<file path="config.mk">
export PLATFORM = asap7
export DESIGN_NAME = fp_addsub_sched
export DESIGN_NICKNAME = d
export VERILOG_FILES = /design/src/rtl/fp_pkg.sv /design/src/rtl/rr_arbiter_comb.sv /design/src/rtl/fp_addsub_sched.sv
export SDC_FILE = /design/constraint.sdc
export NUM_CORES = 1
export LEC_CHECK = 0
export BUFFER_PORTS_ARGS = -buffer_cell BUFx2_ASAP7_75t_R
export CORE_MARGIN = 1.5
export CORE_UTILIZATION = 40
export CORNER = WC
export CTS_CLUSTER_SIZE = 25
export DETAILED_ROUTE_END_ITERATION = 16
export GPL_TIMING_DRIVEN = 0
export PLACE_DENSITY = 0.69
export SYNTH_ARGS = -nofsm -noshare
export SYNTH_HDL_FRONTEND = slang
export SYNTH_SLANG_ARGS = --single-unit
</file>
<file path="constraint.sdc">
# times in ps, capacitances in fF
create_clock -name clk -period 576 [get_ports clk]
set_input_delay 115.2 -clock clk [delete_from_list [all_inputs] [get_ports clk]]
set_output_delay 115.2 -clock clk [all_outputs]
set_load 5 [all_outputs]
</file>
<file path="src/rtl/fp_pkg.sv">
// Shared constants for the FPU schedulers: FSM encoding, default NaN and
// IEEE-754 single-precision field positions.
package fp_pkg;

  localparam logic [1:0] ST_IDLE  = 2'd0;
  localparam logic [1:0] ST_ISSUE = 2'd1;
  localparam logic [1:0] ST_RESP  = 2'd2;
  localparam logic [1:0] ST_GAP   = 2'd3;

  localparam logic [31:0] QNAN_DEFAULT = 32'h7FC0_0000;

  localparam int SIGN_BIT = 31;
  localparam int EXP_MSB  = 30;
  localparam int EXP_LSB  = 23;
  localparam int FRAC_MSB = 22;

endpackage

</file>
<file path="src/rtl/rr_arbiter_comb.sv">
// Combinational round-robin pick: the first set request at or after ptr_i,
// wrapping modulo NUM_REQ, wins.
module rr_arbiter_comb #(
  parameter int NUM_REQ = 4,
  parameter int IDX_W   = $clog2(NUM_REQ)
) (
  input  logic [NUM_REQ-1:0] req_i,
  input  logic [IDX_W-1:0]   ptr_i,
  output logic [NUM_REQ-1:0] gnt_o,
  output logic [IDX_W-1:0]   gnt_idx_o,
  output logic               any_gnt_o
);

  // Scan from lowest to highest priority so the last hit is the winner.
  function automatic logic [IDX_W:0] rr_pick(input logic [NUM_REQ-1:0] req,
                                             input logic [IDX_W-1:0]   ptr);
    logic [IDX_W:0]   pick;
    logic [IDX_W-1:0] cand;
    pick = '0;
    for (int i = NUM_REQ - 1; i >= 0; i--) begin
      cand = IDX_W'((int'(ptr) + i) % NUM_REQ);
      if (req[cand]) begin
        pick = {1'b1, cand};
      end else begin
        pick = pick;
      end
    end
    return pick;
  endfunction

  // Winner index and its one-hot form
  always_comb begin
    {any_gnt_o, gnt_idx_o} = rr_pick(req_i, ptr_i);
    gnt_o = any_gnt_o ? (NUM_REQ'(1) << gnt_idx_o) : '0;
  end

endmodule

</file>
<file path="src/rtl/fp_addsub_sched.sv">
// Round-robin scheduler sharing one multi-cycle fp_add_sub unit between
// NUM_REQ requesters; one operation in flight, result routed back to its owner.
module fp_addsub_sched
  import fp_pkg::*;
#(
  parameter int NUM_REQ = 4,
  parameter int TIMEOUT = 64,
  parameter int IDX_W   = $clog2(NUM_REQ)
) (
  input  logic                    clk,
  input  logic                    rst_n,
  input  logic [NUM_REQ-1:0]      req_valid,
  output logic [NUM_REQ-1:0]      req_ready,
  input  logic [NUM_REQ*32-1:0]   req_a,
  input  logic [NUM_REQ*32-1:0]   req_b,
  input  logic [NUM_REQ-1:0]      req_sub,
  output logic [NUM_REQ-1:0]      rsp_valid,
  input  logic [NUM_REQ-1:0]      rsp_ready,
  output logic [31:0]             rsp_data,
  output logic                    rsp_err,
  output logic                    fu_start,
  output logic                    fu_s_a,
  output logic [7:0]              fu_e_a,
  output logic [22:0]             fu_f_a,
  output logic                    fu_s_b,
  output logic [7:0]              fu_e_b,
  output logic [22:0]             fu_f_b,
  output logic                    fu_op_is_sub,
  input  logic [31:0]             fu_result,
  input  logic                    fu_done,
  output logic                    busy
);

  localparam int CNT_W = $clog2(TIMEOUT + 1);

  logic [1:0]         state_q, state_d;
  logic [IDX_W-1:0]   rr_ptr_q, rr_ptr_d, owner_q, owner_d;
  logic [CNT_W-1:0]   cnt_q, cnt_d;
  logic               fu_start_q, fu_start_d, op_q, op_d, err_q, err_d;
  logic [31:0]        opa_q, opa_d, opb_q, opb_d, data_q, data_d;
  logic [NUM_REQ-1:0] arb_gnt;
  logic [IDX_W-1:0]   arb_idx;
  logic               arb_any, timeout_hit;
  logic [31:0]        a_sel, b_sel;

  rr_arbiter_comb #(.NUM_REQ(NUM_REQ), .IDX_W(IDX_W)) u_arb (
    .req_i    (req_valid),
    .ptr_i    (rr_ptr_q),
    .gnt_o    (arb_gnt),
    .gnt_idx_o(arb_idx),
    .any_gnt_o(arb_any)
  );

  assign a_sel       = req_a[32*int'(arb_idx) +: 32];
  assign b_sel       = req_b[32*int'(arb_idx) +: 32];
  assign timeout_hit = (cnt_q == CNT_W'(TIMEOUT - 1));

  // State register
  always_ff @(posedge clk or negedge rst_n) begin
    if (!rst_n) state_q <= ST_IDLE;
    else        state_q <= state_d;
  end

  // Next-state logic; fu_done outside ISSUE is a stale pulse and is ignored
  always_comb begin
    state_d = state_q;
    case (state_q)
      ST_IDLE:  state_d = arb_any ? ST_ISSUE : ST_IDLE;
      ST_ISSUE: state_d = (fu_done || timeout_hit) ? ST_RESP : ST_ISSUE;
      ST_RESP:  state_d = rsp_ready[owner_q] ? ST_GAP : ST_RESP;
      ST_GAP:   state_d = ST_IDLE;
      default:  state_d = ST_IDLE;
    endcase
  end

  // Outputs decoded from state; req_ready is forced low while reset is held
  always_comb begin
    req_ready = '0;
    rsp_valid = '0;
    busy      = 1'b0;
    case (state_q)
      ST_IDLE:  req_ready = rst_n ? arb_gnt : '0;
      ST_ISSUE: busy = 1'b1;
      ST_RESP: begin
        rsp_valid = NUM_REQ'(1) << owner_q;
        busy      = 1'b1;
      end
      ST_GAP:   busy = 1'b1;
      default:  busy = 1'b0;
    endcase
  end

  // Datapath next values: capture on grant, finish on done (wins) or timeout
  always_comb begin
    rr_ptr_d   = rr_ptr_q;
    owner_d    = owner_q;
    cnt_d      = cnt_q;
    fu_start_d = 1'b0;
    opa_d      = opa_q;
    opb_d      = opb_q;
    op_d       = op_q;
    data_d     = data_q;
    err_d      = err_q;
    case (state_q)
      ST_IDLE: begin
        if (arb_any) begin
          owner_d    = arb_idx;
          rr_ptr_d   = (int'(arb_idx) == NUM_REQ - 1) ? '0 : arb_idx + IDX_W'(1);
          opa_d      = a_sel;
          opb_d      = b_sel;
          op_d       = req_sub[arb_idx];
          cnt_d      = '0;
          fu_start_d = 1'b1;
        end else begin
          fu_start_d = 1'b0;
        end
      end
      ST_ISSUE: begin
        cnt_d = cnt_q + CNT_W'(1);
        if (fu_done) begin
          data_d     = fu_result;
          err_d      = 1'b0;
          fu_start_d = 1'b0;
        end else if (timeout_hit) begin
          data_d     = QNAN_DEFAULT;
          err_d      = 1'b1;
          fu_start_d = 1'b0;
        end else begin
          fu_start_d = 1'b1;
        end
      end
      default: fu_start_d = 1'b0;
    endcase
  end

  // Datapath registers
  always_ff @(posedge clk or negedge rst_n) begin
    if (!rst_n) begin
      rr_ptr_q   <= '0;
      owner_q    <= '0;
      cnt_q      <= '0;
      fu_start_q <= 1'b0;
      opa_q      <= 32'h0000_0000;
      opb_q      <= 32'h0000_0000;
      op_q       <= 1'b0;
      data_q     <= 32'h0000_0000;
      err_q      <= 1'b0;
    end else begin
      rr_ptr_q   <= rr_ptr_d;
      owner_q    <= owner_d;
      cnt_q      <= cnt_d;
      fu_start_q <= fu_start_d;
      opa_q      <= opa_d;
      opb_q      <= opb_d;
      op_q       <= op_d;
      data_q     <= data_d;
      err_q      <= err_d;
    end
  end

  assign fu_start     = fu_start_q;
  assign fu_s_a       = opa_q[SIGN_BIT];
  assign fu_e_a       = opa_q[EXP_MSB:EXP_LSB];
  assign fu_f_a       = opa_q[FRAC_MSB:0];
  assign fu_s_b       = opb_q[SIGN_BIT];
  assign fu_e_b       = opb_q[EXP_MSB:EXP_LSB];
  assign fu_f_b       = opb_q[FRAC_MSB:0];
  assign fu_op_is_sub = op_q;
  assign rsp_data     = data_q;
  assign rsp_err      = err_q;

endmodule

</file>
<file path="asap7_excerpts/config.mk">
# From asap7/config.mk (excerpt)
# A value set with ?= is a default, which the design's own settings replace.
export DONT_USE_CELLS          = *x1p*_ASAP7* *xp*_ASAP7*
export DONT_USE_CELLS          += SDF* ICG*
export IO_PLACER_H             ?= M4
export IO_PLACER_V             ?= M5
export MIN_ROUTING_LAYER       ?= M2
export MIN_CLK_ROUTING_LAYER   ?= M4
export MAX_ROUTING_LAYER       ?= M7
</file>
<file path="asap7_excerpts/tech.lef">
# From asap7/lef/asap7_tech_1x_201209.lef (excerpt)
LAYER M1
  TYPE ROUTING ;
  DIRECTION VERTICAL ;
  PITCH 0.036 ;
  WIDTH 0.018 ;
END M1
LAYER M2
  TYPE ROUTING ;
  DIRECTION HORIZONTAL ;
  WIDTH 0.018 ;
  PITCH 0.045 0.036 ;
END M2
LAYER M3
  TYPE ROUTING ;
  DIRECTION VERTICAL ;
  PITCH 0.036 ;
  WIDTH 0.018 ;
END M3
LAYER M4
  TYPE ROUTING ;
  DIRECTION HORIZONTAL ;
  PITCH 0.048 ;
  WIDTH 0.024 ;
END M4
LAYER M5
  TYPE ROUTING ;
  DIRECTION VERTICAL ;
  PITCH 0.048 ;
  WIDTH 0.024 ;
END M5
LAYER M6
  TYPE ROUTING ;
  DIRECTION HORIZONTAL ;
  PITCH 0.064 ;
  WIDTH 0.032 ;
END M6
LAYER M7
  TYPE ROUTING ;
  DIRECTION VERTICAL ;
  PITCH 0.064 ;
  WIDTH 0.032 ;
  TYPE ROUTING ;
  DIRECTION VERTICAL ;
END M7
# From asap7/lef/asap7sc7p5t_28_R_1x_220121a.lef (excerpt)
SITE asap7sc7p5t
  CLASS CORE ;
  SIZE 0.054 BY 0.270 ;
END asap7sc7p5t
</file>
<file path="asap7_excerpts/setRC.tcl">
# From asap7/setRC.tcl (excerpt)
# Resistance in kohm and capacitance in fF, per um of wire. Final timing uses extracted values instead.
set_layer_rc -layer M2 -resistance 4.62311E-02 -capacitance 1.84542E-01
set_layer_rc -layer M3 -resistance 3.63251E-02 -capacitance 1.53955E-01
set_layer_rc -layer M4 -resistance 2.03083E-02 -capacitance 1.89434E-01
set_layer_rc -layer M5 -resistance 1.93005E-02 -capacitance 1.71593E-01
set_layer_rc -layer M6 -resistance 1.18619E-02 -capacitance 1.76146E-01
set_layer_rc -layer M7 -resistance 1.25311E-02 -capacitance 1.47030E-01
set_wire_rc -signal -resistance 3.23151E-02 -capacitance 1.73323E-01
set_wire_rc -clock -resistance 5.13971E-02 -capacitance 1.44549E-01
</file>
<file path="asap7_excerpts/cells.lib">
/* Parts of the Liberty data used for synthesis and timing (excerpt, values as in the source).
   Cells: for some kinds of gate, the type with the most total area after synthesis of run 1. Some
   cells of the worst setup path after layout of run 1 are included. Some of that path's arcs have
   their delay table, with only the index points near the path's slews and loads. Where several
   tables fit an arc's edges, the slowest sets its delay; tables that set no delay on this path are
   left out. The other tables are samples, cut to their first index points. All files have the units
   and conditions of the first. Other cells, attributes and tables are omitted. */
/* asap7/lib/NLDM/asap7sc7p5t_AO_RVT_SS_nldm_211120.lib.gz */
library (asap7sc7p5t_AO_RVT_SS_nldm_211120) {
  delay_model : table_lookup;
  capacitive_load_unit (1,ff);
  leakage_power_unit : "1pW";
  time_unit : "1ps";
  voltage_unit : "1V";
  nom_temperature : 100;
  nom_voltage : 0.63;
  operating_conditions (PVT_0P63V_100C) {
    process : 1;
    temperature : 100;
    voltage : 0.63;
  }
  lu_table_template (delay_template_7x7_x1) {
    variable_1 : input_net_transition;
    variable_2 : total_output_net_capacitance;
  }
  cell (AO221x1_ASAP7_75t_R) {
    area : 0.1458;
    leakage_power () {
      value : 1552.65;
    }
    pin (Y) {
      direction : output;
      function : "(A1 * A2) + (B1 * B2) + (C)";
      max_capacitance : 46.08;
    }
    pin (A1) {
      direction : input;
      capacitance : 0.437155;
    }
    pin (A2) {
      direction : input;
      capacitance : 0.404668;
    }
    pin (B1) {
      direction : input;
      capacitance : 0.483656;
    }
    pin (B2) {
      direction : input;
      capacitance : 0.451061;
    }
    pin (C) {
      direction : input;
      capacitance : 0.447895;
    }
  }
  cell (AO32x1_ASAP7_75t_R) {
    area : 0.11664;
    pin (Y) {
      direction : output;
      function : "(A1 * A2 * A3) + (B1 * B2)";
      max_capacitance : 46.08;
      timing () {
        related_pin : "B2";
        timing_sense : positive_unate;
        timing_type : combinational;
        when : "(A1 * A2 * !A3 * B1)";
        cell_rise (delay_template_7x7_x1) {
          index_1 ("20, 40");
          index_2 ("0.72, 1.44, 2.88");
          values ( \
            "36.5192, 42.6376, 53.1102", \
            "41.5006, 47.6278, 58.1158" \
          );
        }
      }
    }
    pin (A1) {
      direction : input;
      capacitance : 0.466978;
    }
    pin (A2) {
      direction : input;
      capacitance : 0.382854;
    }
    pin (A3) {
      direction : input;
      capacitance : 0.431154;
    }
    pin (B1) {
      direction : input;
      capacitance : 0.415392;
    }
    pin (B2) {
      direction : input;
      capacitance : 0.373094;
    }
  }
}
/* asap7/lib/NLDM/asap7sc7p5t_INVBUF_RVT_SS_nldm_220122.lib.gz */
library (asap7sc7p5t_INVBUF_RVT_SS_nldm_211120) {
  lu_table_template (delay_template_7x7_x1) {
    variable_1 : input_net_transition;
    variable_2 : total_output_net_capacitance;
  }
  cell (BUFx2_ASAP7_75t_R) {
    area : 0.0729;
    leakage_power () {
      value : 1885.9;
    }
    pin (Y) {
      direction : output;
      function : "A";
      max_capacitance : 92.16;
    }
    pin (A) {
      direction : input;
      capacitance : 0.5065;
    }
  }
  cell (BUFx3_ASAP7_75t_R) {
    area : 0.08748;
    pin (Y) {
      direction : output;
      function : "A";
      max_capacitance : 92.16;
      timing () {
        related_pin : "A";
        timing_sense : positive_unate;
        timing_type : combinational;
        cell_rise (delay_template_7x7_x1) {
          index_1 ("10, 20, 40");
          index_2 ("1.44, 2.88, 5.76");
          values ( \
            "23.3848, 27.1437, 33.8478", \
            "27.1431, 30.8771, 37.5719", \
            "33.8486, 37.6256, 44.2903" \
          );
        }
      }
    }
    pin (A) {
      direction : input;
      capacitance : 0.587707;
    }
  }
}
/* asap7/lib/NLDM/asap7sc7p5t_OA_RVT_SS_nldm_211120.lib.gz */
library (asap7sc7p5t_OA_RVT_SS_nldm_211120) {
  cell (OA211x2_ASAP7_75t_R) {
    area : 0.11664;
    leakage_power () {
      value : 2244.72;
    }
    pin (Y) {
      direction : output;
      function : "(A1 * B * C) + (A2 * B * C)";
      max_capacitance : 92.16;
    }
    pin (A1) {
      direction : input;
      capacitance : 0.452518;
    }
    pin (A2) {
      direction : input;
      capacitance : 0.481403;
    }
    pin (B) {
      direction : input;
      capacitance : 0.364942;
    }
    pin (C) {
      direction : input;
      capacitance : 0.375156;
    }
  }
}
/* asap7/lib/NLDM/asap7sc7p5t_SEQ_RVT_SS_nldm_220123.lib */
library (asap7sc7p5t_SEQ_RVT_SS_nldm_220123) {
  lu_table_template (delay_template_7x7) {
    variable_1 : input_net_transition;
    variable_2 : total_output_net_capacitance;
  }
  power_lut_template (passive_power_template_7x1) {
    variable_1 : input_transition_time;
  }
  cell (DFFASRHQNx1_ASAP7_75t_R) {
    area : 0.37908;
    leakage_power () {
      value : 4004.39;
    }
    pin (QN) {
      direction : output;
      function : "IQN";
      max_capacitance : 46.08;
      timing () {
        related_pin : "CLK";
        timing_sense : non_unate;
        timing_type : rising_edge;
        cell_fall (delay_template_7x7) {
          index_1 ("40, 80");
          index_2 ("0.72, 1.44");
          values ( \
            "92.7843, 102.134", \
            "103.8, 113.186" \
          );
        }
      }
    }
    pin (CLK) {
      direction : input;
      capacitance : 0.433982;
      internal_power () {
        when : "(!D * !RESETN * !SETN * !QN)";
        rise_power (passive_power_template_7x1) {
          index_1 ("5, 10, 20");
          values ( \
            "0.212268, 0.210696, 0.208206" \
          );
        }
      }
    }
    pin (D) {
      direction : input;
      capacitance : 0.527811;
    }
    pin (RESETN) {
      direction : input;
      capacitance : 0.704025;
    }
    pin (SETN) {
      direction : input;
      capacitance : 1.02641;
    }
    ff (IQN,IQNN) {
      clear : "!SETN";
      clocked_on : "CLK";
      next_state : "!D";
      preset : "!RESETN";
    }
  }
}
/* asap7/lib/NLDM/asap7sc7p5t_SIMPLE_RVT_SS_nldm_211120.lib.gz */
library (asap7sc7p5t_SIMPLE_RVT_SS_nldm_211120) {
  lu_table_template (delay_template_7x7_x1) {
    variable_1 : input_net_transition;
    variable_2 : total_output_net_capacitance;
  }
  cell (AND3x1_ASAP7_75t_R) {
    area : 0.08748;
    pin (Y) {
      direction : output;
      function : "(A * B * C)";
      max_capacitance : 46.08;
      timing () {
        related_pin : "C";
        timing_sense : positive_unate;
        timing_type : combinational;
        cell_rise (delay_template_7x7_x1) {
          index_1 ("5, 10, 20, 40");
          index_2 ("0.72, 1.44, 2.88");
          values ( \
            "34.1671, 40.0659, 50.325", \
            "35.3801, 41.2775, 51.5243", \
            "37.4584, 43.3285, 53.571", \
            "41.2338, 47.1267, 57.3482" \
          );
        }
      }
    }
    pin (A) {
      direction : input;
      capacitance : 0.548668;
    }
    pin (B) {
      direction : input;
      capacitance : 0.511133;
    }
    pin (C) {
      direction : input;
      capacitance : 0.510343;
    }
  }
  cell (NAND2x2_ASAP7_75t_R) {
    area : 0.1458;
    pin (Y) {
      direction : output;
      function : "(!A) + (!B)";
      max_capacitance : 92.16;
      timing () {
        related_pin : "A";
        timing_sense : negative_unate;
        timing_type : combinational;
        cell_rise (delay_template_7x7_x1) {
          index_1 ("10, 20");
          index_2 ("1.44, 2.88");
          values ( \
            "16.5753, 21.4107", \
            "20.1572, 24.9434" \
          );
        }
      }
    }
    pin (A) {
      direction : input;
      capacitance : 1.79122;
    }
    pin (B) {
      direction : input;
      capacitance : 1.91095;
    }
  }
}
</file>
* The excerpt's cells in the synthesized netlist of run 1
** Cells by type
- DFFASRHQNx1 :: number 112, area of all instances 42.457 um^2
- OA211x2 :: number 136, area of all instances 15.863 um^2
- AO221x1 :: number 66, area of all instances 9.623 um^2
- BUFx2 :: number 76, area of all instances 5.540 um^2
- AO32x1 :: number 26, area of all instances 3.033 um^2
- BUFx3 :: number 24, area of all instances 2.100 um^2
- AND3x1 :: number 12, area of all instances 1.050 um^2
- NAND2x2 :: number 3, area of all instances 0.437 um^2
- other types (26) :: number 342, area of all instances 32.207 um^2
- all cells :: number 797, area of all instances 112.310 um^2

* Worst setup path after layout of run 1, arc by arc
Loads are pin plus wire capacitance. Wire resistance can move a delay away from a plain table lookup.
** Start of the path
- Kind :: register -> output
- Launch clock arrival :: 103.3 ps
** Arcs
- DFFASRHQNx1 :: arc CLK to QN, transitions rise to fall, wire delay to the input 0.0 ps, input transition 58.3 ps, fanout 1, load capacitance 1.16 fF, cell delay 103.5 ps, output arrival 206.8 ps
- BUFx6f :: arc A to Y, transitions fall to fall, wire delay to the input 0.1 ps, input transition 40.5 ps, fanout 5, load capacitance 6.12 fF, cell delay 39.4 ps, output arrival 246.3 ps
- NAND2x2 :: arc A to Y, transitions fall to rise, wire delay to the input 0.5 ps, input transition 18.4 ps, fanout 3, load capacitance 2.38 fF, cell delay 22.7 ps, output arrival 269.5 ps
- AO32x1 :: arc A1 to Y, transitions rise to rise, wire delay to the input 0.2 ps, input transition 29.7 ps, fanout 1, load capacitance 0.58 fF, cell delay 38.7 ps, output arrival 308.3 ps
- AO32x1 :: arc B2 to Y, transitions rise to rise, wire delay to the input 0.1 ps, input transition 20.5 ps, fanout 1, load capacitance 1.19 fF, cell delay 40.6 ps, output arrival 349.0 ps
- BUFx6f :: arc A to Y, transitions rise to rise, wire delay to the input 0.1 ps, input transition 27.5 ps, fanout 2, load capacitance 3.02 fF, cell delay 28.6 ps, output arrival 377.7 ps
- AND3x1 :: arc C to Y, transitions rise to rise, wire delay to the input 0.9 ps, input transition 14.2 ps, fanout 1, load capacitance 0.68 fF, cell delay 35.9 ps, output arrival 414.4 ps
- BUFx3 :: arc A to Y, transitions rise to rise, wire delay to the input 0.1 ps, input transition 22.8 ps, fanout 1, load capacitance 5.54 fF, cell delay 37.6 ps, output arrival 452.1 ps
** At the end point
- Data arrival time :: 452.9 ps
- Data required time :: 460.8 ps
- Setup slack :: 7.9 ps

==> results.md, run 1 <==
- Async SR Flop Fraction: 100%
- CTS H-tree depth: 3
- Vias in the first global route: 9,775
- Reg2reg setup slack: 41 ps
- Multi-input gate area: 53.8 um2
- Yosys warning total: 1
- ANT cells: 0
- R2R cell count: 9
- Pwr dens: 9210 nW/um2
- Vias: 11,200
- Seq cells post-synth: 112
- TritonCTS clock tree: done
- Count of cell types in the netlist: 34
- Fin crit period: 568 ps
- MaxCap Viol Count: 0
- Antenna viol nets, final: 0
- Total power: 1.44 mW
- Cts bufs inserted: 9
- Syn-to-layout area delta: 38.9%
- Die width: 19.8 um
- Register area share after synthesis: 37.8%
- Post-synthesis adder-cell area fraction: 0%
- Final Instance Area: 156 um2
- Critical path class: flop to output port
- Setup violators final: 0
- Final nets: 1,650
- Clk Latency, worst-skew pair: 106 ps
- Crit. End Element: output port
- Via density: 7.57
- Largest net degree at the start of global routing: 45
- CP Launch Type: flop
- Most frequent cells in the layout: BUFx2, OA211x2, INVx1, DFFASRHQNx1, TIEHIx1
- Gate Count Post-Synth: 797
- Synth Cell Area: 112 um2
- Worst slew pin tran: 146 ps
- P_int: 809 uW
- Sw power: 627 uW
- Root Driver: BUFx4
- Worst hold margin: 13.5 ps
- Post-Place Worst Slack: -34.3 ps
- Clock-pin transition on the worst setup and hold timing paths: 61 ps
- Critical Path AT: 453 ps
- Post-Syn Area per Cell: 0.141 um2
- Sequential Power Share: 24.1%
- RePlAce Congestion: 0.587
- Die Height: 19.8 um
- Initial DRC Count: 479
- Detailed Route WL: 4150 um
- Initial Util: 40.7%
- Combinational Power Share: 68.4%
- Setup ws final: 7.89 ps
- DRT Pass-1 Iters: 4
- DRC: 0
- M4 wire len: 651 um
- Compound-Gate Fraction of Synth Area: 44.4%
- Port Buf Inserts: 408
- Core Area: 276 um2
- First-pass GRT wire length: 5800 um
- Largest family of logic cells by synthesized area: compound AO/OA/AOI/OAI gates
- Fmax achieved: 1760 MHz
- XOR/XNOR share of the synthesized area: 0%
- RSZ-0062 raised after global routing: yes
- Worst r2r src: rr_ptr_q[0]
- M3 WL: 1730 um
- Switch share: 43.6%
- Skew final: 10.3 ps
- M2 wire length: 1320 um
- Post-synth top flop: DFFASRHQNx1
- DPL Wire Length: 3230 um
- Overflow after GRT: 0
- Worst r2r dst: opa_q[0]
- Worst Hold Class: input pin to async pin
- Tcrit/Tclk final: 98.6%
- Area share of and/or/nand/nor cells after synthesis: 3.49%
- Final Hold Viols: 0
- Lkg Pwr: 1590 nW
- Share of cells above drive strength 1: 62.9%
- Peak supply drop: 2.42 mV
- WP data required: 461 ps
- Final Max Tran Viols: 0
- Clock Power Share: 7.5%
- Register area: 42.5 um2
- Max clock buf depth: 2
- Die ar.: 390 um2
- Num rows: 61
- IO Count: 411
- Layout filler cell count: 1,621
- Status: finished, final reports clean
- Placed Area: 151 um2
- Max FO, Critical Path: 5
- Slew HR: 54.4%
- DR WL/cell: 2.82 um
- Commonest non-fill, non-tap cell in the layout: BUFx2
- Hold_buf cts: 0
- Total Neg Setup Slack: 0 ps
- Clk sink count: 112
- GR Util All Layers: 12.1%
metrics by stage:
stage          std cells  utilization (%)
3_5_place_dp        1440             54.8
5_1_grt             1474             56.6
2_1_floorplan        908                -
4_1_cts             1463             56.2
6_report            1474             56.6
3_3_place_gp        1438             54.6
state kept, by name, summed over array words and instances, names as in the netlist:
| name | count |
|---|---|
| cnt_q | 7 |
| fu_op_is_sub | 1 |
| fu_start | 1 |
| opa_q | 32 |
| opb_q | 32 |
| owner_q | 2 |
| rr_ptr_q | 2 |
| rsp_data | 32 |
| rsp_err | 1 |
| state_q | 2 |
timing repair:
action | CTS | global route
endpoints found under the setup margin | 4 | 3
setup buffers | 9 | 11
pin swaps | 2 | 6
resized for setup | 15 | 3
hold endpoints to repair | 0 | 0
power groups by stage:
stage	clock, mW	combinational, mW	sequential [mW]
after floorplan	0	0.739	0.349
after global placement	0	0.953	0.353
after detailed placement	0	0.958	0.353
after CTS	0.110	0.971	0.347
after global routing	0.115	1.02	0.350
final	0.108	0.983	0.346
cells by family after synthesis:
group	Yosys count
buffers and inverters	240
AOI/OAI and AO/OA	405
DFF	112
and+or+nand+nor	39
other	1
layer usage:
| layer | track usage (%) | part of all wire (%) |
|---|---|---|
| M5 | 7.52 | 11 |
| M7 | 0 | 0 |
| M3 | 21.5 | 42 |
| M4 | 5.67 | 16 |
| M6 | 0 | 0 |
| M2 | 25.5 | 32 |
cells in the mapped netlist, types with 7 or more instances:
master | instances | area share, %
OA21x2 | 72 | 6.5
AND3x1 | 12 | 0.93
OAI21x1 | 7 | 0.73
AO32x1 | 26 | 2.7
OA22x2 | 65 | 8.4
OA211x2 | 136 | 14
BUFx2 | 76 | 4.9
AO221x1 | 66 | 8.6
DFFASRHQNx1 | 112 | 38
INVx1 | 124 | 4.8
BUFx6f | 8 | 1.0
AOI22x1 | 9 | 1.2
BUFx3 | 24 | 1.9
AO21x1 | 18 | 1.4
cell type report:
class / instances / share of cell area (%)
multi-input cells: 444 / 34.5
flip-flops and latches: 112 / 27.2
repair buffers: 430 / 20.5
plain buffers: 113 / 6.86
inverters: 125 / 3.56
tie cells: 112 / 3.14
well taps: 122 / 2.28
clock inverters: 7 / 1.36
clock buffers: 9 / 0.589
worst max-delay path by stage:
stage / depth (start not counted) / end / from / slack (ps)
4_1_cts: 7 / req_ready[1] / rr_ptr_q[1] / -1
2_1_floorplan: 7 / req_ready[0] / req_valid[3] / 48
5_1_grt: 7 / req_ready[1] / rr_ptr_q[1] / -14
3_3_place_gp: 3 / req_ready[3] / rst_n / -220
3_5_place_dp: 8 / req_ready[0] / req_valid[0] / -34
6_report: 7 / req_ready[0] / rr_ptr_q[0] / 8
critical path: stages, from the launching register on:
cell and delay, ps:
DFFASRHQNx1 103, BUFx6f 39, NAND2x2 23, AO32x1 39
AO32x1 41, BUFx6f 29, AND3x1 36, BUFx3 38
Power figures use the tool's default switching activity.
==> run 2: changes to the inputs <==
--- a/config.mk
+++ b/config.mk
@@ -15,4 +15,6 @@
 export PLACE_DENSITY = 0.69
 export SYNTH_ARGS = -nofsm -noshare
 export SYNTH_HDL_FRONTEND = slang
+export SYNTH_HIERARCHICAL = 1
+export SYNTH_MINIMUM_KEEP_SIZE = 0
 export SYNTH_SLANG_ARGS = --single-unit
==> results.md, run 2 <==
- Fin crit period: 563 ps
- Final Hold Viols: 0
- Clk sink count: 112
- DPL Wire Length: 3140 um
- Die width: 19.7 um
- Peak supply drop: 5.01 mV
- CP Launch Type: flop
- Lkg Pwr: 1560 nW
- Status: finished, final reports clean
- Final Max Tran Viols: 0
- Top-count cell post-synth: INVx1
- Synth Cell Area: 112 um2
- Worst Hold Class: input pin to async pin
- Critical path class: flop to output port
- Reg2reg setup slack: 15 ps
- Share of cells above drive strength 1: 48.5%
- Overflow after GRT: 0
- Crit. End Element: output port
- Num rows: 61
- DRT Pass-1 Iters: 4
- MaxCap Viol Count: 0
- Via density: 6.68
- Detailed Route WL: 3730 um
- Clk Latency, worst-skew pair: 104 ps
- Root Driver: BUFx4
- R2R cell count: 11
- DR WL/cell: 2.36 um
- Synth top area cells: DFFASRHQNx1, INVx1, OA211x2
- Worst r2r dst: opb_q[2]
- Clock-pin transition on the worst setup and hold timing paths: 55 ps
- Register area share after synthesis: 37.9%
- RePlAce Congestion: 0.597
- Tcrit/Tclk final: 97.7%
- ANT cells: 0
- Layout filler cell count: 1,614
- Slowest stage cell, crit path: DFFASRHQNx1
- Initial Util: 40.8%
- Count of cell types in the netlist: 36
- Fmax achieved: 1780 MHz
- Port Buf Inserts: 407
- Max FO, Critical Path: 5
- Post-synth top cells: INVx1, DFFASRHQNx1, AO21x1
- Post-synth top flop: DFFASRHQNx1
- Antenna viol nets, final: 0
- Final core utilization: 56.2%
- Worst r2r src: rr_ptr_q[1]
- Initial DRC Count: 254
- Max clock buf depth: 2
- Pwr dens: 8710 nW/um2
- Cts bufs inserted: 9
- Yosys top cell by area: DFFASRHQNx1
- CP Cell Sequence: INVx2, BUFx3, BUFx3, OA211x2, BUFx2, AND4x1, BUFx3
- Most used cell, CP: BUFx3
- Seq cells post-synth: 112
- GR Util All Layers: 11.2%
- Async SR Flop Fraction: 100%
- Total power: 1.35 mW
- Vias: 10,600
- Yosys warning total: 33
- Syn-to-layout area delta: 37.9%
- Die Height: 19.7 um
- Setup violators final: 0
- Post-Syn Area per Cell: 0.122 um2
- Final nets: 1,757
- TritonCTS clock tree: done
- Most frequent cells in the layout: BUFx2, INVx1, DFFASRHQNx1, TIEHIx1, AO21x1
- DRC: 0
- Core Area: 275 um2
- Synth top area share: 37.9%
- First-pass GRT wire length: 5430 um
- Multi-input gate area: 52.2 um2
- Slew HR: 68.0%
- Peak per-stage delay on the critical path: 102 ps
- Die ar.: 389 um2
- Critical Path AT: 448 ps
- CTS H-tree depth: 3
- Worst slew pin tran: 102 ps
- Skew final: 8.96 ps
- Register area: 42.5 um2
- Vias in the first global route: 9,822
- IO Count: 411
- Largest net degree at the start of global routing: 46
- Commonest non-fill, non-tap cell in the layout: BUFx2
- Gate Count Post-Synth: 915
- WP data required: 461 ps
==> run 2: cell types whose count changed in the layout (fill, tap and decap cells not counted), moves of 50 or more <==
cell     delta
AO21x1     +65
OA211x2    -71
INVx1      +50
OA21x2     -64
NAND2x1    +65
AND2x2     +71
OA22x2     -64
==> run 2: cell type report <==
cell class              count  area share [%]
multi-input cells         513            33.8
repair buffers            419            20.5
clock inverters             7           0.774
inverters                 188            5.64
well taps                 122            2.30
clock buffers               9           0.595
plain buffers              99            5.76
flip-flops and latches    112            27.5
tie cells                 112            3.17
==> run 2: logic make-up (layout without fill, tap and decap cells) <==
kind of cell,after synthesis,in the layout,share of synthesized area [%]
compound gates,274,274,27.6
xor+xnor,1,1,0.143
buf+inv,289,722,15.5
flops,112,112,37.9
other cells,1,112,0.0390
simple gates,238,238,18.9
==> run 2: worst max-delay path by stage <==
| stage | startpoint | depth (start not counted) | slack (ps) | to |
|---|---|---|---|---|
| 2_1_floorplan | req_valid[0] | 11 | 41 | opb_q[12] |
| 3_3_place_gp | rst_n | 3 | -190 | req_ready[0] |
| 3_5_place_dp | req_valid[0] | 11 | -19 | opb_q[2] |
| 4_1_cts | rr_ptr_q[1] | 12 | -11 | opb_q[18] |
| 5_1_grt | rr_ptr_q[0] | 7 | -0.2 | req_ready[1] |
| 6_report | rr_ptr_q[0] | 7 | 13 | req_ready[1] |
==> run 2: what timing repair did <==
item                                    4_1_cts  5_1_grt
setup buffers                                 5        1
endpoints found under the hold margin         8        0
pin swaps                                     2        1
gates cloned                                  0        2
hold buffers                                  1        0
endpoints found under the setup margin       34       53
resized for setup                             9       23
==> run 2: where the power goes <==
part / leakage (nW) / internal [mW] / total, mW / switching [mW]
clock network: 30.4 / 0.0305 / 0.100 / 0.0697
logic: 1270 / 0.399 / 0.897 / 0.496
registers: 260 / 0.299 / 0.348 / 0.0490
==> run 2: metrics by stage <==
| step | TNS, ps | area, um2 | std cells | hold WS (ps) | worst slack [ps] |
|---|---|---|---|---|---|
| after floorplan | 0 | 117 | 1026 | 79.0 | 40.8 |
| after global placement | -985 | 150 | 1555 | 81.9 | -190 |
| after detailed placement | -437 | 151 | 1558 | 82.1 | -19.1 |
| after CTS | -153 | 154 | 1579 | 18.6 | -11.5 |
| after global routing | -0.151 | 154 | 1581 | 12.5 | -0.151 |
| final | 0 | 154 | 1581 | 19.3 | 13.3 |
==> run 2: critical path, delay by kind of cell (launching register included) <==
kind,cells,cell delay (ps)
simple gates,1,45
buf+inv,5,158
flops,1,102
compound gates,1,36
==> run 2: routing by layer <==
layer	vias up	GRT usage (%)	routed length (um)
M1	3990	-	-
M2	5397	23.8	1280
M3	939	18.8	1490
M4	235	7.01	617
M5	0	6.22	348
M6	0	0	0
M7	-	0	0
==> run 3: changes to the inputs <==
--- a/config.mk
+++ b/config.mk
@@ -5,6 +5,7 @@
 export SDC_FILE = /design/constraint.sdc
 export NUM_CORES = 1
 export LEC_CHECK = 0
+export ABC_AREA = 1
 export BUFFER_PORTS_ARGS = -buffer_cell BUFx2_ASAP7_75t_R
 export CORE_MARGIN = 1.5
 export CORE_UTILIZATION = 40
==> results.md, run 3 <==
- WP data required: 461 ps
- CP Launch Type: flop
- Vias in the first global route: 9,890
- Initial Util: 40.8%
- Most frequent cells in the layout: BUFx2, OA21x2, OAI21x1, INVx1
- Count of cell types in the netlist: 28
- Post-synthesis adder-cell area fraction: 0%
- M2 GRT Util: 25.0%
- Slew HR: 57.3%
- M3 WL: 1590 um
- Yosys warning total: 33
- Largest family of logic cells by synthesized area: compound AO/OA/AOI/OAI gates
- Final Hold Viols: 0
- Final Max Tran Viols: 0
- Largest net degree at the start of global routing: 41
- TritonCTS clock tree: done
- Global Route M3 Usage: 20.0%
- Status: complete, but fails checks
- Clock-pin transition on the worst setup and hold timing paths: 59 ps
- Critical Path AT: 552 ps
- Critical path class: flop to output port
- Max clock buf depth: 2
- Synth top area cells: DFFASRHQNx1, OA21x2, OAI21x1
- Die Height: 20.0 um
- Post-Place Worst Slack: -77.5 ps
- Tcrit/Tclk final: 116%
- Root Driver: BUFx4
- Worst slew pin tran: 137 ps
- IO Count: 411
- Crit. End Element: output port
- Post-synth top cells: OA21x2, OAI21x1, INVx1
- Post-synth top flop: DFFASRHQNx1
- Multi-input gate area: 61.5 um2
- Hold_buf cts: 0
- Gate Count Post-Synth: 904
- Register area: 42.5 um2
- Skew final: 11.6 ps
- MaxCap Viol Count: 0
- Cts bufs inserted: 9
- XOR/XNOR share of the synthesized area: 0.416%
- Commonest non-fill, non-tap cell in the layout: BUFx2
- Area share of and/or/nand/nor cells after synthesis: 13.7%
- Setup ws final: -91.0 ps
- Failing checks: negative setup slack
- Compound-Gate Fraction of Synth Area: 39.0%
- Num rows: 62
- Initial DRC Count: 153
- Synth Cell Area: 116 um2
- Max FO, Critical Path: 9
- M4 wire len: 531 um
- DRC: 0
- M2 wire length: 1420 um
- Async SR Flop Fraction: 100%
- Vias: 10,500
- Seq cells post-synth: 112
- Syn-to-layout area delta: 39.9%
- Layout filler cell count: 1,736
- GR Util M4: 6.26%
- Fin crit period: 667 ps
- Yosys top cell by area: DFFASRHQNx1
- Overflow after GRT: 0
- Clk sink count: 112
- DR WL/cell: 2.49 um
- RSZ-0062 raised after global routing: yes
- Register area share after synthesis: 36.7%
- GRT busiest layer: M2
- Synth top area share: 36.7%
- DRT Pass-1 Iters: 4
- First-pass GRT wire length: 5850 um
- ANT cells: 0
- CTS H-tree depth: 3
- Worst Hold Class: input pin to async pin
- Die width: 20.0 um
- Die ar.: 401 um2
- RePlAce Congestion: 0.627
- Fmax achieved: 1500 MHz
- DPL Wire Length: 3270 um
- Share of cells above drive strength 1: 57.6%
- Final nets: 1,754
- Core Area: 284 um2
- GR Util All Layers: 11.7%
- Detailed Route WL: 3940 um
- Post-Syn Area per Cell: 0.128 um2
- Port Buf Inserts: 410
- Clk Latency, worst-skew pair: 108 ps
- Setup violators final: 69
- Via density: 6.66
- Top-count cell post-synth: OA21x2
- Antenna viol nets, final: 0
-- run 3: cell count changes after synthesis, moves of 35 or more --
cell     change
AO21x1      -72
OA21x2     +217
OAI21x1    +124
AO221x1     -35
OA211x2     -65
INVx1       -46
-- run 3: per-stage QoR --
step	TNS (ps)	hold WS [ps]	instances	cell area (um2)	util (%)
2_1_floorplan	0	79.0	1015	121	-
3_3_place_gp	-4595	81.2	1549	154	54.4
3_5_place_dp	-4067	81.9	1551	155	54.6
4_1_cts	-1979	9.74	1580	162	56.9
5_1_grt	-3207	3.99	1580	162	57.1
6_report	-1668	6.38	1580	162	57.1
-- run 3: area by class of cell --
class                      instances  share of cell area, %
buffer                            67                   5.09
timing repair buffer             425                   19.7
tie                              112                   3.02
multi-input combinational        590                   38.0
clock inverter                     7                   1.48
tap                              124                   2.23
sequential                       112                   26.2
clock buffer                       9                  0.567
inverter                         134                   3.74
-- run 3: per-layer routing --
metal / vias up / share of wire [%]
M1: 3944 / -
M4: 269 / 13
M5: 10 / 10
M7: - / 0.051
M2: 5523 / 36
M6: 10 / 0
M3: 769 / 40
-- run 3: timing repair --
action / in CTS / in global routing
setup buffers: 13 / 0
endpoints found under the setup margin: 71 / 70
resized for setup: 93 / 7
pin swaps: 9 / 0
-- run 3: kinds of logic (layout without fill, tap and decap cells) --
family / count (synthesis) / count (layout)
compound gates: 418 / 418
xor+xnor: 3 / 3
buf+inv: 201 / 642
flops: 112 / 112
other cells: 1 / 112
simple gates: 169 / 169
-- run 3: path summary, 6_finish.rpt --
path / start / end / slack [ps] / depth (start not counted)
max: rr_ptr_q[0] / req_ready[1] / -91 / 11
min: rst_n / opb_q[13] / 6 / 1
max reg2reg: rr_ptr_q[0] / opb_q[7] / -32 / 16
min reg2reg: rsp_data[16] / rsp_data[16] / 79 / 1
max in group asynchronous: rst_n / opa_q[18] / 396 / 3
min in group clk: fu_result[21] / rsp_data[21] / 26 / 3
-- run 3: critical path, stage by stage (launching register included) --
cell	delay (ps)
DFFASRHQNx1	104
INVx2	34
BUFx12f	36
AND2x2	38
OA21x2	36
NOR2x1	16
OAI21x1	32
NAND2x2	25
BUFx3	32
AOI21x1	16
AND3x1	37
BUFx3	37
Power of run 3 is left out: the tool's default activity adds up to more than one toggle a clock period on the data nets, which glitch-free logic cannot reach.
